### src/rtl/gcd_sched_pkg.sv
// ============================================================================
// gcd_sched_pkg : shared state encoding and width helper for the GCD job scheduler
// Revision 1.0
// ============================================================================
`default_nettype none

package gcd_sched_pkg;

   typedef enum logic [2:0] {
      ST_IDLE   = 3'd0,
      ST_LAUNCH = 3'd1,
      ST_RUN    = 3'd2,
      ST_RESP   = 3'd3,
      ST_CLEAR  = 3'd4
   } state_t;

   function automatic int clog2(input int value);
      int r;
      r = 0;
      while ((1 << r) < value) r = r + 1;
      return r;
   endfunction

endpackage

`default_nettype wire

### src/rtl/gcd_job_scheduler_if.sv
// ============================================================================
// gcd_job_scheduler_if : requester-side request/response bundle of the scheduler
// Revision 1.0
// ============================================================================
`default_nettype none

interface gcd_job_scheduler_if #(
   parameter int N = 4,
   parameter int W = 8
);
   logic [N-1:0]   req_valid;
   logic [N-1:0]   req_ready;
   logic [N*W-1:0] req_a;
   logic [N*W-1:0] req_b;
   logic [N-1:0]   resp_valid;
   logic [N-1:0]   resp_ready;
   logic [W-1:0]   resp_data;
   logic           resp_err;

   modport master (
      output req_valid, req_a, req_b, resp_ready,
      input  req_ready, resp_valid, resp_data, resp_err
   );

   modport slave (
      input  req_valid, req_a, req_b, resp_ready,
      output req_ready, resp_valid, resp_data, resp_err
   );
endinterface

`default_nettype wire

### src/rtl/gcd_rr_arbiter.sv
// ============================================================================
// gcd_rr_arbiter : round-robin pick of the first request after the last winner
// Revision 1.0
// ============================================================================
`default_nettype none

module gcd_rr_arbiter #(
   parameter int N   = 4,
   parameter int IDW = 2
) (
   input  logic           clk,
   input  logic           reset,
   input  logic [N-1:0]   req,
   input  logic           en,
   output logic [N-1:0]   grant,
   output logic [IDW-1:0] grant_id
);
   logic [IDW-1:0] ptr;
   logic           found;
   int             idx;

   // Search starts one past the last winner so the last winner is seen last.
   always_comb begin
      grant    = '0;
      grant_id = '0;
      found    = 1'b0;
      idx      = 0;
      for (int k = 1; k <= N; k++) begin
         idx = int'(ptr) + k;
         if (idx >= N) idx = idx - N;
         if (!found && req[idx]) begin
            found       = 1'b1;
            grant[idx]  = 1'b1;
            grant_id    = IDW'(idx);
         end
      end
   end

   always_ff @(posedge clk or posedge reset) begin
      if (reset)
         ptr <= IDW'(N - 1);
      else if (en && found)
         ptr <= grant_id;
   end

endmodule

`default_nettype wire

### src/rtl/gcd_job_scheduler.sv
// ============================================================================
// gcd_job_scheduler : shares one GCD unit between N requesters, one job at a time
// Revision 1.0
// ============================================================================
`default_nettype none

module gcd_job_scheduler
   import gcd_sched_pkg::*;
#(
   parameter int N       = 4,
   parameter int W       = 8,
   parameter int TIMEOUT = 1023
) (
   input  logic                clk,
   input  logic                reset,
   gcd_job_scheduler_if.slave  bus,
   output logic                gcd_start,
   output logic                gcd_reset,
   output logic [W-1:0]        gcd_a,
   output logic [W-1:0]        gcd_b,
   input  logic [W-1:0]        gcd_result,
   input  logic                gcd_result_rdy,
   output logic                busy
);
   localparam int IDW = (clog2(N) < 1) ? 1 : clog2(N);
   localparam int CW  = clog2(TIMEOUT + 1);
   localparam logic [CW-1:0] COUNT_LAST = CW'(TIMEOUT - 1);
   localparam logic [CW-1:0] COUNT_MAX  = {CW{1'b1}};

   state_t         state;
   state_t         state_next;
   logic [IDW-1:0] id;
   logic [IDW-1:0] grant_id;
   logic [N-1:0]   grant;
   logic [CW-1:0]  count;
   logic [W-1:0]   resp_data_q;
   logic           resp_err_q;
   logic           accept;
   logic           timed_out;

   assign accept    = (state == ST_IDLE) && (|bus.req_valid);
   assign timed_out = (count == COUNT_LAST);

   gcd_rr_arbiter #(.N(N), .IDW(IDW)) u_arb (
      .clk      (clk),
      .reset    (reset),
      .req      (bus.req_valid),
      .en       (accept),
      .grant    (grant),
      .grant_id (grant_id)
   );

   always_ff @(posedge clk or posedge reset) begin
      if (reset) state <= ST_IDLE;
      else       state <= state_next;
   end

   always_comb begin
      state_next     = state;
      gcd_start      = 1'b0;
      gcd_reset      = reset;
      busy           = (state != ST_IDLE);
      bus.req_ready  = '0;
      bus.resp_valid = '0;
      case (state)
         ST_IDLE: begin
            // Gate with reset so no accept pulse leaks out while flops are held.
            if (!reset) bus.req_ready = grant;
            if (accept) state_next = ST_LAUNCH;
         end
         ST_LAUNCH: begin
            gcd_start  = 1'b1;
            state_next = ST_RUN;
         end
         ST_RUN: begin
            if (gcd_result_rdy || timed_out) state_next = ST_RESP;
         end
         ST_RESP: begin
            bus.resp_valid = {{(N-1){1'b0}}, 1'b1} << id;
            if (bus.resp_ready[id]) state_next = ST_CLEAR;
         end
         ST_CLEAR: begin
            gcd_reset  = 1'b1;
            state_next = ST_IDLE;
         end
         default: state_next = ST_IDLE;
      endcase
   end

   always_ff @(posedge clk or posedge reset) begin
      if (reset) begin
         id          <= '0;
         gcd_a       <= '0;
         gcd_b       <= '0;
         count       <= '0;
         resp_data_q <= '0;
         resp_err_q  <= 1'b0;
      end else begin
         case (state)
            ST_IDLE: begin
               if (accept) begin
                  id    <= grant_id;
                  gcd_a <= bus.req_a[int'(grant_id)*W +: W];
                  gcd_b <= bus.req_b[int'(grant_id)*W +: W];
               end
            end
            ST_LAUNCH: count <= '0;
            ST_RUN: begin
               if (gcd_result_rdy) begin
                  resp_data_q <= gcd_result;
                  resp_err_q  <= 1'b0;
               end else begin
                  if (count != COUNT_MAX) count <= count + 1'b1;
                  if (timed_out) begin
                     resp_data_q <= '0;
                     resp_err_q  <= 1'b1;
                  end
               end
            end
            default: ;
         endcase
      end
   end

   assign bus.resp_data = resp_data_q;
   assign bus.resp_err  = resp_err_q;

endmodule

`default_nettype wire

### src/flat_wrapper.sv
// flat-port wrapper written by rule: the top's interface ports become plain ports
module gcd_job_scheduler_flat import gcd_sched_pkg::*;
#(
   parameter int N       = 4,
   parameter int W       = 8,
   parameter int TIMEOUT = 1023
)
  (clk, reset, gcd_start, gcd_reset, gcd_a, gcd_b, gcd_result, gcd_result_rdy, busy, bus_req_valid, bus_req_a, bus_req_b, bus_resp_ready, bus_req_ready, bus_resp_valid, bus_resp_data, bus_resp_err);
  gcd_job_scheduler_if #(.N(N), .W(W)) bus_i ();
  input  logic clk;
  input  logic reset;
  output logic gcd_start;
  output logic gcd_reset;
  output logic [W-1:0] gcd_a;
  output logic [W-1:0] gcd_b;
  input  logic [W-1:0] gcd_result;
  input  logic gcd_result_rdy;
  output logic busy;
  input wire logic [$bits(bus_i.req_valid)-1:0] bus_req_valid;
  input wire logic [$bits(bus_i.req_a)-1:0] bus_req_a;
  input wire logic [$bits(bus_i.req_b)-1:0] bus_req_b;
  input wire logic [$bits(bus_i.resp_ready)-1:0] bus_resp_ready;
  output wire logic [$bits(bus_i.req_ready)-1:0] bus_req_ready;
  output wire logic [$bits(bus_i.resp_valid)-1:0] bus_resp_valid;
  output wire logic [$bits(bus_i.resp_data)-1:0] bus_resp_data;
  output wire logic [$bits(bus_i.resp_err)-1:0] bus_resp_err;
  assign bus_i.req_valid = bus_req_valid;
  assign bus_i.req_a = bus_req_a;
  assign bus_i.req_b = bus_req_b;
  assign bus_i.resp_ready = bus_resp_ready;
  assign bus_req_ready = bus_i.req_ready;
  assign bus_resp_valid = bus_i.resp_valid;
  assign bus_resp_data = bus_i.resp_data;
  assign bus_resp_err = bus_i.resp_err;
  gcd_job_scheduler #(.N(N), .W(W), .TIMEOUT(TIMEOUT)) u_core (.clk(clk), .reset(reset), .bus(bus_i), .gcd_start(gcd_start), .gcd_reset(gcd_reset), .gcd_a(gcd_a), .gcd_b(gcd_b), .gcd_result(gcd_result), .gcd_result_rdy(gcd_result_rdy), .busy(busy));
endmodule
### config.mk
export PLATFORM = asap7
export DESIGN_NAME = gcd_job_scheduler_flat
export DESIGN_NICKNAME = d
export VERILOG_FILES = /design/src/rtl/gcd_sched_pkg.sv /design/src/rtl/gcd_job_scheduler_if.sv /design/src/rtl/gcd_rr_arbiter.sv /design/src/rtl/gcd_job_scheduler.sv /design/src/flat_wrapper.sv
export SDC_FILE = /design/constraint.sdc
export NUM_CORES = 1
export LEC_CHECK = 0
export BUFFER_PORTS_ARGS = -buffer_cell BUFx2_ASAP7_75t_R
export CAP_MARGIN = 20
export CORE_MARGIN = 2
export CORE_UTILIZATION = 56
export CORNER = BC
export DETAILED_ROUTE_END_ITERATION = 7
export GPL_ROUTABILITY_DRIVEN = 0
export GPL_TIMING_DRIVEN = 1
export HOLD_SLACK_MARGIN = 6.0
export PLACE_DENSITY = 0.93
export SLEW_MARGIN = 30
export SYNTH_ARGS = -nofsm -noshare
export SYNTH_HDL_FRONTEND = slang
export SYNTH_HIERARCHICAL = 1
export SYNTH_MINIMUM_KEEP_SIZE = 0
export SYNTH_SLANG_ARGS = --single-unit
### constraint.sdc
# times in ps, capacitances in fF
create_clock -name clk -period 550 [get_ports clk]
set_input_delay 110 -clock clk [delete_from_list [all_inputs] [get_ports clk]]
set_output_delay 110 -clock clk [all_outputs]
set_load 10 [all_outputs]
; ---- Word level (Yosys, flattened, before mapping)
; Cells that the tools add are included.
[totals]
register_bits = 42
inputBits = 83
word_cells = 123
mem_bits_rw = 0
latchBits = 0
rom_bits = 0
mem_count = 0
output_inout_bits = 36
[op_classes]
add_sub_neg = 9
n_reduce_logical = 22
mux = 54
mul = 0
shift = 3
n_eq_ne = 11
bitwise = 3
div = 0
n_lt_le_gt_ge = 13
[ops]
columns = op, count
row1 = $ge 32x1->1 const B, 4
row2 = $lt 32x4->1 const B, 4
row3 = $mux 32, 4
row4 = $shiftx 32x6->8, 2
row5 = $ge 32x4->1 const B, 1
row6 = $sub 32x4->32 const B, 1
row7 = $mux 4, 7
row8 = $mux 1, 21
row9 = $mux 10, 2
row10 = $pmux 10 s2, 1
row11 = $mux 8, 2
row12 = $or 4x4->4, 3
row13 = $pmux 3 s4, 1
row14 = $add 10x1->10 const B, 1
row15 = $bmux 1 s2, 5
row16 = $eq 10x10->1 const B, 1
row17 = $ne 10x10->1 const B, 1
row18 = $logic_and 1x1->1, 9
row19 = $mux 3, 3
row20 = $demux 1 s2, 4
row21 = $mux 2, 4
row22 = $sub 3x3->4 const B, 2
row23 = $add 2x2->3 const B, 2
row24 = $eq 3x2->1 const B, 2
row25 = 19 further kinds, 28

; ---- Longest topological paths before layout
; Gate-level depths: netlist (run 1).
[depth]
word_depth = 18
depth_mapped = 11

; ---- Modules after synthesis
; The synthesis (run 1) kept the hierarchy.
[modules_own_cells]
columns = module, n_inst, cells_each, area_per_inst_um2
row1 = gcd_job_scheduler, 1, 325, 38.754
row2 = gcd_rr_arbiter, 1, 51, 5.788

; ---- Least setup slack after synthesis (run 1)
; OpenSTA, ideal clock, no wires.
[synth_path]
path_type = input-to-output
startpoint = input port reset
endpoint = output port bus_req_ready[0]
arrival_time_ps = 267.4
stages = 2
path_buffers = 0
required_time_ps = 440.0
path_slack_ps = 172.6
path_cell_list = INVx1 -> AND3x1
[synth_between]
elab_chain_len = 2
[synth_lines]
columns = element, line_no
row1 = from (decl), flat_wrapper.sv:11  ; input logic reset;
row2 = $mux 4, gcd_job_scheduler.sv:68  ; if (!reset) bus.req_ready = grant;
row3 = $mux 4, gcd_job_scheduler.sv:65  ; case (state)
row4 = to (decl), flat_wrapper.sv:23  ; output wire logic [$bits(bus_i.req_ready)-1:0] bus_req_ready;
; No other way between the ends.

; ---- Worst setup path in the final report (run 1)
[layout_path]
startpoint = input port bus_req_valid[0]
endpoint = output port bus_req_ready[1]
[layout_between]
elab_chain_len = 15
[layout_lines]
columns = element, line_no
row1 = from (decl), flat_wrapper.sv:19  ; input wire logic [$bits(bus_i.req_valid)-1:0] bus_req_valid;
row2 = $bmux 1 s2, gcd_rr_arbiter.sv:31  ; if (!found && req[idx]) begin
row3 = $mux 1 (not written as such) (2 in a row), gcd_rr_arbiter.sv:31
row4 = $mux 1, gcd_rr_arbiter.sv:31
row5 = $logic_not 1->1, gcd_rr_arbiter.sv:31
row6 = $logic_and 1x1->1, gcd_rr_arbiter.sv:31
row7 = $mux 1, gcd_rr_arbiter.sv:31
row8 = $logic_not 1->1, gcd_rr_arbiter.sv:31
row9 = $logic_and 1x1->1, gcd_rr_arbiter.sv:31
row10 = $mux 1, gcd_rr_arbiter.sv:31
row11 = $logic_not 1->1, gcd_rr_arbiter.sv:31
row12 = $logic_and 1x1->1, gcd_rr_arbiter.sv:31
row13 = $mux 4 *, gcd_rr_arbiter.sv:31
row14 = via u_core.grant[1], gcd_job_scheduler.sv:34  ; logic [N-1:0] grant;
row15 = $mux 4 *, gcd_job_scheduler.sv:68
row16 = $mux 4 *, gcd_job_scheduler.sv:65
; Mark *: on every way through the listed nets, which the timed path passes. The rest lies on a longest branch. The select of a mux whose other input is x is not followed.

==> run_results.csv, run 1 <==
group,metric,value,unit
outcome,outcome,"complete, no violations",
synthesis,synthArstFlopShare,100.0,%
synthesis,syn_area,44.54,um^2
critical_path,arrival,239,ps
die,dieHeight,12.92,um
timing,slew_violations,0,
critical_path,cp_max_fo,8,
synthesis,syn_inst,376,
cts,cts.sink_count,42,
critical_path,end_kind,"output port",
flow_run,drv_cap,0,
global_routing,globalRouteTotalUtil,8.083,%
placed_design,post-place-ws,182.7,ps
drt,vias,3826,
cts,insertion_delay,40,ps
timing,setup_viol,0,
timing,hold_slack,38.59,ps
placed_design,numPortBuffers,118,
power,leakage,0.02720,uW
drt,drcViolationCount,0,
global_routing,grt_start_max_net_pins,43,
critical_path,worst_r2r_endpoint,"u_core/gcd_b[2]$_DFFE_PP0P_",
cts,clkTransAtPathRegs,27,ps
timing,rsz0062_at_grt,"false",
synthesis,ys_seq_area_share,35.74,%
min_path,hold_depth,1,
drt,final_antenna_net_count,0,
cts,cts.path.max_buffers,2,
cts,htreeDepth,2,
global_routing,grt_pass1_wl,1773,um
cts,cts-buffers-inserted,5,
timing,max_freq,2865,MHz
drt,drt-pass1-iter-count,4,
placed_design,hpwl,932.8,um
critical_path,worstReg2RegStart,"u_core/u_arb/ptr[1]$_DFFE_PP1P_",
synthesis,synth-warning-count,34,
timing,fin_crit_sh,63.47,%
timing,tns,0,ps
die,core-area,76.52,um^2
cts,cts_setup_buffers,0,
die,io_pins,119,
global_routing,grt_pass1_vias,3698,
layout,nets,605,
global_routing,gr-total-overflow,0,
synthesis,ys.flop_type,"DFFASRHQNx1",
die,die_w,12.92,um
critical_path,required,440,ps
drt,routed_via_density,6.518,
synthesis,syn_area_per_cell,0.1185,um^2
die,start_util,58.21,%
drt,wire_per_inst,1.903,um
power,p_per_area,15250,mW/mm^2
layout,syn2layout_area_growth,25.34,%
cts,cts_tree,"built",
timing,min_period,349.1,ps
synthesis,ys_ff_latch,42,
critical_path,rrSetupSlack,229,ps
timing,slew_headroom,55.73,%
synthesis,yosys-top-cells-area,"DFFASRHQNx1 (36%), OA211x2 (10%), INVx1 (8.4%)",
min_path,min_path_type,"reg2reg",
die,rows,32,
drt,drtIter0Drc,80,
cts,postCtsHoldBufs,0,
timing,tightest_slew,141.7,ps
power,ir_drop,3904,uV
min_path,hold_end,"u_core/gcd_b[3]$_DFFE_PP0P_",
cts,root_buffer,"BUFx2",
timing,hold_viol_final,0,
layout,drive_gt1_share,38.62,%
critical_path,startpoint_type,"primary input",
timing,worst_slack,200.9,ps
layout,diodes,0,
synthesis,synth.top_cell.area_share,35.74,%
critical_path,path_class,"in2out",
drt,wirelength,1117,um
cts,ctsResizeCount,0,
synthesis,synth_cell_types,35,
min_path,hold_path_startpoint,"u_core/gcd_b[3]$_DFFE_PP0P_",
die,die_area,166.9,um^2
timing,fin_skew,3.908,ps
synthesis,synth_top_area_cell,"DFFASRHQNx1",
critical_path,reg2regPathDepth,8,
## worst max-delay path, cell delays in order
cell    delay (ps)
BUFx2           15
INVx1           21
AO21x1          18
AND2x2          14
OA21x2          15
AND3x1          17
BUFx2           26
## stage by stage
step	utilization [%]	std cells	cell area [um^2]	power [uW]
2_1_floorplan	-	416	46.29	701.4
3_3_place_gp	71.78	579	54.92	769.0
3_5_place_dp	71.78	579	54.92	778.2
4_1_cts	72.96	587	55.83	852.2
5_1_grt	72.96	587	55.83	878.9
6_report	72.96	587	55.83	851.3
## synthesized netlist by cell type, drive strengths merged, types with 10 or more instances
cell / n
OAI21: 20
OR3: 23
NAND2: 40
INV: 89
NOR2: 10
AO21: 18
AO32: 11
DFFASRHQN: 42
BUF: 20
OA211: 38
OA21: 11
AND2: 13
AND3: 10
## logic make-up (layout without fill, tap and decap cells)
kind of cell    count (synthesis)  after routing  share of synthesized area [%]
simple gates                  116            116                          23.80
buf+inv                       109            216                          13.16
other cells                     2             42                         0.1964
compound gates                107            107                          27.10
flops                          42             42                          35.74
## layer usage
layer  share of wire, %  global-route usage, %  up-vias  wire length (um)
M7                    0                      0        -                 0
M6                    0                      0        0                 0
M5                  5.8                  2.695        0                65
M4                   16                  5.836       64               179
M3                   47                  16.40      281               528
M2                   31                  14.73     1971               344
M1                    -                      -     1510                 -
## state kept, by name, indices dropped and copies added (netlist names)
register	count
u_core/id	2
u_core/count	10
u_core/u_arb/ptr	2
u_core/gcd_b	8
u_core/bus.resp_data	8
u_core/gcd_a	8
u_core/bus.resp_err	1
u_core/state	3
## layout by cell type, fill, tap and decap left out, types with 9 or more instances in the layout
| cell | synthesis | final |
|---|---|---|
| BUFx2 | 14 | 123 |
| OA21x2 | 11 | 11 |
| OA211x2 | 38 | 38 |
| AND3x1 | 10 | 10 |
| NAND2x1 | 40 | 40 |
| AO21x1 | 17 | 17 |
| OR3x1 | 22 | 22 |
| DFFASRHQNx1 | 42 | 42 |
| AND2x2 | 13 | 13 |
| TIEHIx1 | 2 | 42 |
| AO32x1 | 11 | 11 |
| INVx1 | 86 | 86 |
| OAI21x1 | 20 | 20 |
| NOR2x1 | 9 | 9 |
## power by group
part | leakage [uW] | internal [uW] | total [uW] | switching [uW]
Clock | 0.000723 | 38.0 | 76.5 | 38.5
Sequential | 0.00467 | 171 | 220 | 48.9
Combinational | 0.0218 | 210 | 555 | 344
## worst max path at each step
stage | start | to | slack (ps) | cells after the start
2_1_floorplan | reset | bus_req_ready[0] | 173 | 2
3_3_place_gp | bus_req_valid[0] | u_core/gcd_a[3]$_DFFE_PP0P_ | 186 | 9
3_5_place_dp | bus_req_valid[1] | u_core/gcd_b[2]$_DFFE_PP0P_ | 183 | 9
4_1_cts | bus_req_valid[0] | bus_req_ready[1] | 202 | 7
5_1_grt | u_core/u_arb/ptr[1]$_DFFE_PP1P_ | bus_req_ready[2] | 195 | 6
6_report | bus_req_valid[0] | bus_req_ready[1] | 201 | 7
## cell type report
| class | instances | area, um^2 |
|---|---|---|
| sequential | 42 | 15.92 |
| clock buffer | 7 | 0.8311 |
| tap | 64 | 1.866 |
| fill | 413 | 20.69 |
| inverter | 89 | 3.937 |
| clock inverter | 1 | 0.07290 |
| tie | 42 | 1.837 |
| timing repair buffer | 119 | 8.690 |
| multi-input combinational | 223 | 22.67 |
(Power assumes the default switching activity.)
==> run 2, diff against run 1 <==
--- a/config.mk
+++ b/config.mk
@@ -5,16 +5,17 @@
 export SDC_FILE = /design/constraint.sdc
 export NUM_CORES = 1
 export LEC_CHECK = 0
+export ABC_AREA = 1
 export BUFFER_PORTS_ARGS = -buffer_cell BUFx2_ASAP7_75t_R
 export CAP_MARGIN = 20
 export CORE_MARGIN = 2
-export CORE_UTILIZATION = 56
+export CORE_UTILIZATION = 54
 export CORNER = BC
 export DETAILED_ROUTE_END_ITERATION = 7
 export GPL_ROUTABILITY_DRIVEN = 0
 export GPL_TIMING_DRIVEN = 1
 export HOLD_SLACK_MARGIN = 6.0
-export PLACE_DENSITY = 0.93
+export PLACE_DENSITY = 0.88
 export SLEW_MARGIN = 30
 export SYNTH_ARGS = -nofsm -noshare
 export SYNTH_HDL_FRONTEND = slang
==> constraint.sdc (replaced) <==
# times in ps, capacitances in fF
create_clock -name clk -period 350 [get_ports clk]
set_input_delay 70 -clock clk [delete_from_list [all_inputs] [get_ports clk]]
set_output_delay 70 -clock clk [all_outputs]
set_load 10 [all_outputs]
==> run 2 against run 1 <==
Net effect:
- the run now ends with setup timing unresolved
- register-to-register slack worse by 220 ps
- clock skew rose by 1.2 ps
- core utilization shrank 0.77 points
- worst hold slack worse by 9.1 ps
- final area increased by 19%
- sequential share of layout area decreased by 4.5 points
- cell count rose by 17%
- global-route usage down 0.46 points
- non-clock buffer count up 25
- synthesized cell count grew 18%
- total power increased to 2.5 times the previous value
- critical path depth increased by 6
- highest routed layer is now M7
==> run_results.csv, run 2 <==
group,metric,value,unit
outcome,outcome,"complete, but fails checks",
layout,drive_gt1_share,36.16,%
synthesis,synth-warning-count,34,
timing,slew_headroom,74.40,%
outcome,violations,"setup timing",
global_routing,grt_start_max_net_pins,42,
timing,slew_violations,0,
drt,routed_via_density,6.192,
layout,final_cell_mix,"BUFx2 (119), NAND2x1 (75), INVx1 (69)",
synthesis,synth.top_cell.area_share,30.69,%
cts,root_buffer,"BUFx2",
timing,fin_skew,5.065,ps
synthesis,yosys-top-cells-area,"DFFASRHQNx1 (31%), NAND2x1 (13%), OAI21x1 (11%)",
drt,final_antenna_net_count,0,
layout,top_register,"u_core/count",
synthesis,syn_inst,442,
power,leakage,0.03404,uW
placed_design,hpwl,1012,um
cts,htreeDepth,2,
synthesis,syn_area,51.88,um^2
drt,wirelength,1236,um
critical_path,arrival,280,ps
power,seq_power_share,15.4,%
die,core-area,91.85,um^2
timing,min_period,350.5,ps
drt,wire_per_inst,1.807,um
global_routing,gr-total-overflow,0,
global_routing,grt_pass1_vias,4055,
cts,cts.path.max_buffers,2,
die,dieHeight,13.80,um
synthesis,yosysMostFrequentCell,"NAND2x1",
placed_design,numPortBuffers,118,
critical_path,worst_path_most_repeated_cell,"NAND2x1",
cts,cts_tree,"built",
critical_path,cp_max_fo,8,
cts,cts.sink_count,42,
layout,syn2layout_area_growth,27.82,%
critical_path,end_kind,"output port",
global_routing,grt_pass1_wl,1950,um
placed_design,post-place-ws,18.16,ps
power,switching_share,54.62,%
synthesis,ys_ff_latch,42,
timing,tightest_slew,81.91,ps
critical_path,rrSetupSlack,8,ps
critical_path,path_class,"reg2out",
synthesis,synth_cell_types,32,
synthesis,ys_seq_area_share,30.69,%
die,die_area,190.5,um^2
flow_run,drv_cap,0,
placed_design,dp.cells,660,
power,ir_drop,14190,uV
timing,max_freq,2853,MHz
synthesis,synthArstFlopShare,100.0,%
die,rows,35,
critical_path,crit_chain,"BUFx6f > INVx5 > NAND2x1 > NAND2x1 > NAND2x1 > NAND2x2 > NOR2x2 > NAND2x1 > INVx2 > AOI22x1 > OAI21x1 > AND3x1 > BUFx6f",
critical_path,critical-path-slowest-cell,"DFFASRHQNx1",
die,die_w,13.80,um
synthesis,synth_top_area_cell,"DFFASRHQNx1",
layout,final_util,72.19,%
drt,drt-pass1-iter-count,4,
drt,drtIter0Drc,59,
critical_path,crit_path_max_incr_delay,50,ps
power,power_frac_comb,80.0,%
power,clock_power_share,4.6,%
global_routing,globalRouteTotalUtil,7.624,%
layout,largest_reg_flops,10,
cts,insertion_delay,44,ps
timing,hold_slack,29.47,ps
drt,vias,4235,
cts,cts-buffers-inserted,5,
critical_path,startpoint_type,"flip-flop",
timing,fin_crit_sh,100.1,%
die,start_util,56.48,%
power,cell_internal_pwr,976.9,uW
power,switchingPower,1176,uW
drt,drcViolationCount,0,
critical_path,reg2regPathDepth,16,
cts,clkTransAtPathRegs,33,ps
power,p_per_area,32460,mW/mm^2
critical_path,worstReg2RegStart,"u_core/u_arb/ptr[0]$_DFFE_PP1P_",
layout,final-instance-count-excl-fill,684,
timing,setup_viol,1,
timing,hold_viol_final,0,
synthesis,syn_area_per_cell,0.1174,um^2
timing,worst_slack,-0.4756,ps
synthesis,ys.flop_type,"DFFASRHQNx1",
layout,layout.cells.most_common,"BUFx2",
min_path,min_path_type,"in2async",
layout,nets,696,
timing,rsz0062_at_grt,"true",
critical_path,worst_r2r_endpoint,"u_core/gcd_a[6]$_DFFE_PP0P_",
layout,diodes,0,
die,io_pins,119,
critical_path,required,280,ps
synthesis,yosys-top-cells-count,"NAND2x1 (76), INVx1 (69), OAI21x1 (47), DFFASRHQNx1 (42), NOR2x1 (38)",
==> run 2: layout make-up <==
| class | count | area (um^2) |
|---|---|---|
| clock buffers | 5 | 0.3645 |
| clock inverters | 3 | 0.5103 |
| fillers | 516 | 25.54 |
| inverters | 76 | 3.543 |
| multi-input cells | 302 | 30.75 |
| flip-flops and latches | 42 | 15.92 |
| well taps | 70 | 2.041 |
| tie cells | 42 | 1.837 |
| repair buffers | 144 | 11.34 |
==> run 2: stage by stage <==
stage	TNS (ps)	area (um^2)	total power, uW
after floorplan	0	53.63	1806
after global placement	0	63.28	1941
after detailed placement	0	63.28	1962
after CTS	0	65.16	2101
after global routing	-25.76	66.31	2234
final	-0.4756	66.31	2153
==> run 2: worst max path at each step <==
stage,slack (ps),startpoint,endpoint,cells after the start
floorplan,53,bus_req_valid[3],u_core/gcd_b[0]$_DFFE_PP0P_,15
global placement,25,u_core/u_arb/ptr[0]$_DFFE_PP1P_,u_core/gcd_a[5]$_DFFE_PP0P_,14
detailed placement,18,u_core/u_arb/ptr[0]$_DFFE_PP1P_,u_core/gcd_a[3]$_DFFE_PP0P_,14
CTS,0.2,u_core/u_arb/ptr[0]$_DFFE_PP1P_,bus_req_ready[0],11
global route,-9,u_core/u_arb/ptr[0]$_DFFE_PP1P_,bus_req_ready[0],13
finish,-0.5,u_core/u_arb/ptr[0]$_DFFE_PP1P_,bus_req_ready[0],13
==> run 2: critical path, delay by kind of cell (launching register included) <==
kind	cells	cell delay [ps]
buf+inv	4	60
compound gates	2	25
flops	1	50
simple gates	7	97
==> run 2: timing repair <==
| action | CTS | global route |
|---|---|---|
| pin swaps | 2 | 9 |
| gates resized for setup | 5 | 12 |
| hold buffers | 0 | 0 |
| setup buffers | 8 | 8 |
| setup endpoints to repair | 4 | 4 |
==> run 2: cells by family (layout without fill, tap and decap cells) <==
family / count (synthesis) / count (layout) / synth area share [%]
buf+inv: 96 / 228 / 10.48
flops: 42 / 42 / 30.69
xor+xnor: 2 / 2 / 0.6183
other cells: 2 / 42 / 0.1686
simple gates: 164 / 164 / 29.68
compound gates: 136 / 136 / 28.36
==> run 2: layer usage <==
layer / track usage, % / vias to the layer above / routed length, um
M1: - / 1693 / -
M2: 14.34 / 2165 / 398
M3: 14.17 / 309 / 557
M4: 6.774 / 60 / 224
M5: 2.422 / 4 / 52
M6: 0.03154 / 4 / 1
M7: 0.08934 / - / 1
==> run 2: power groups by stage <==
stage	clock network, uW	registers (uW)	logic [uW]
after floorplan	0	328	1480
after global placement	0	345	1600
after detailed placement	0	347	1610
after CTS	98.1	332	1670
after global routing	104	337	1790
final	98.6	332	1720
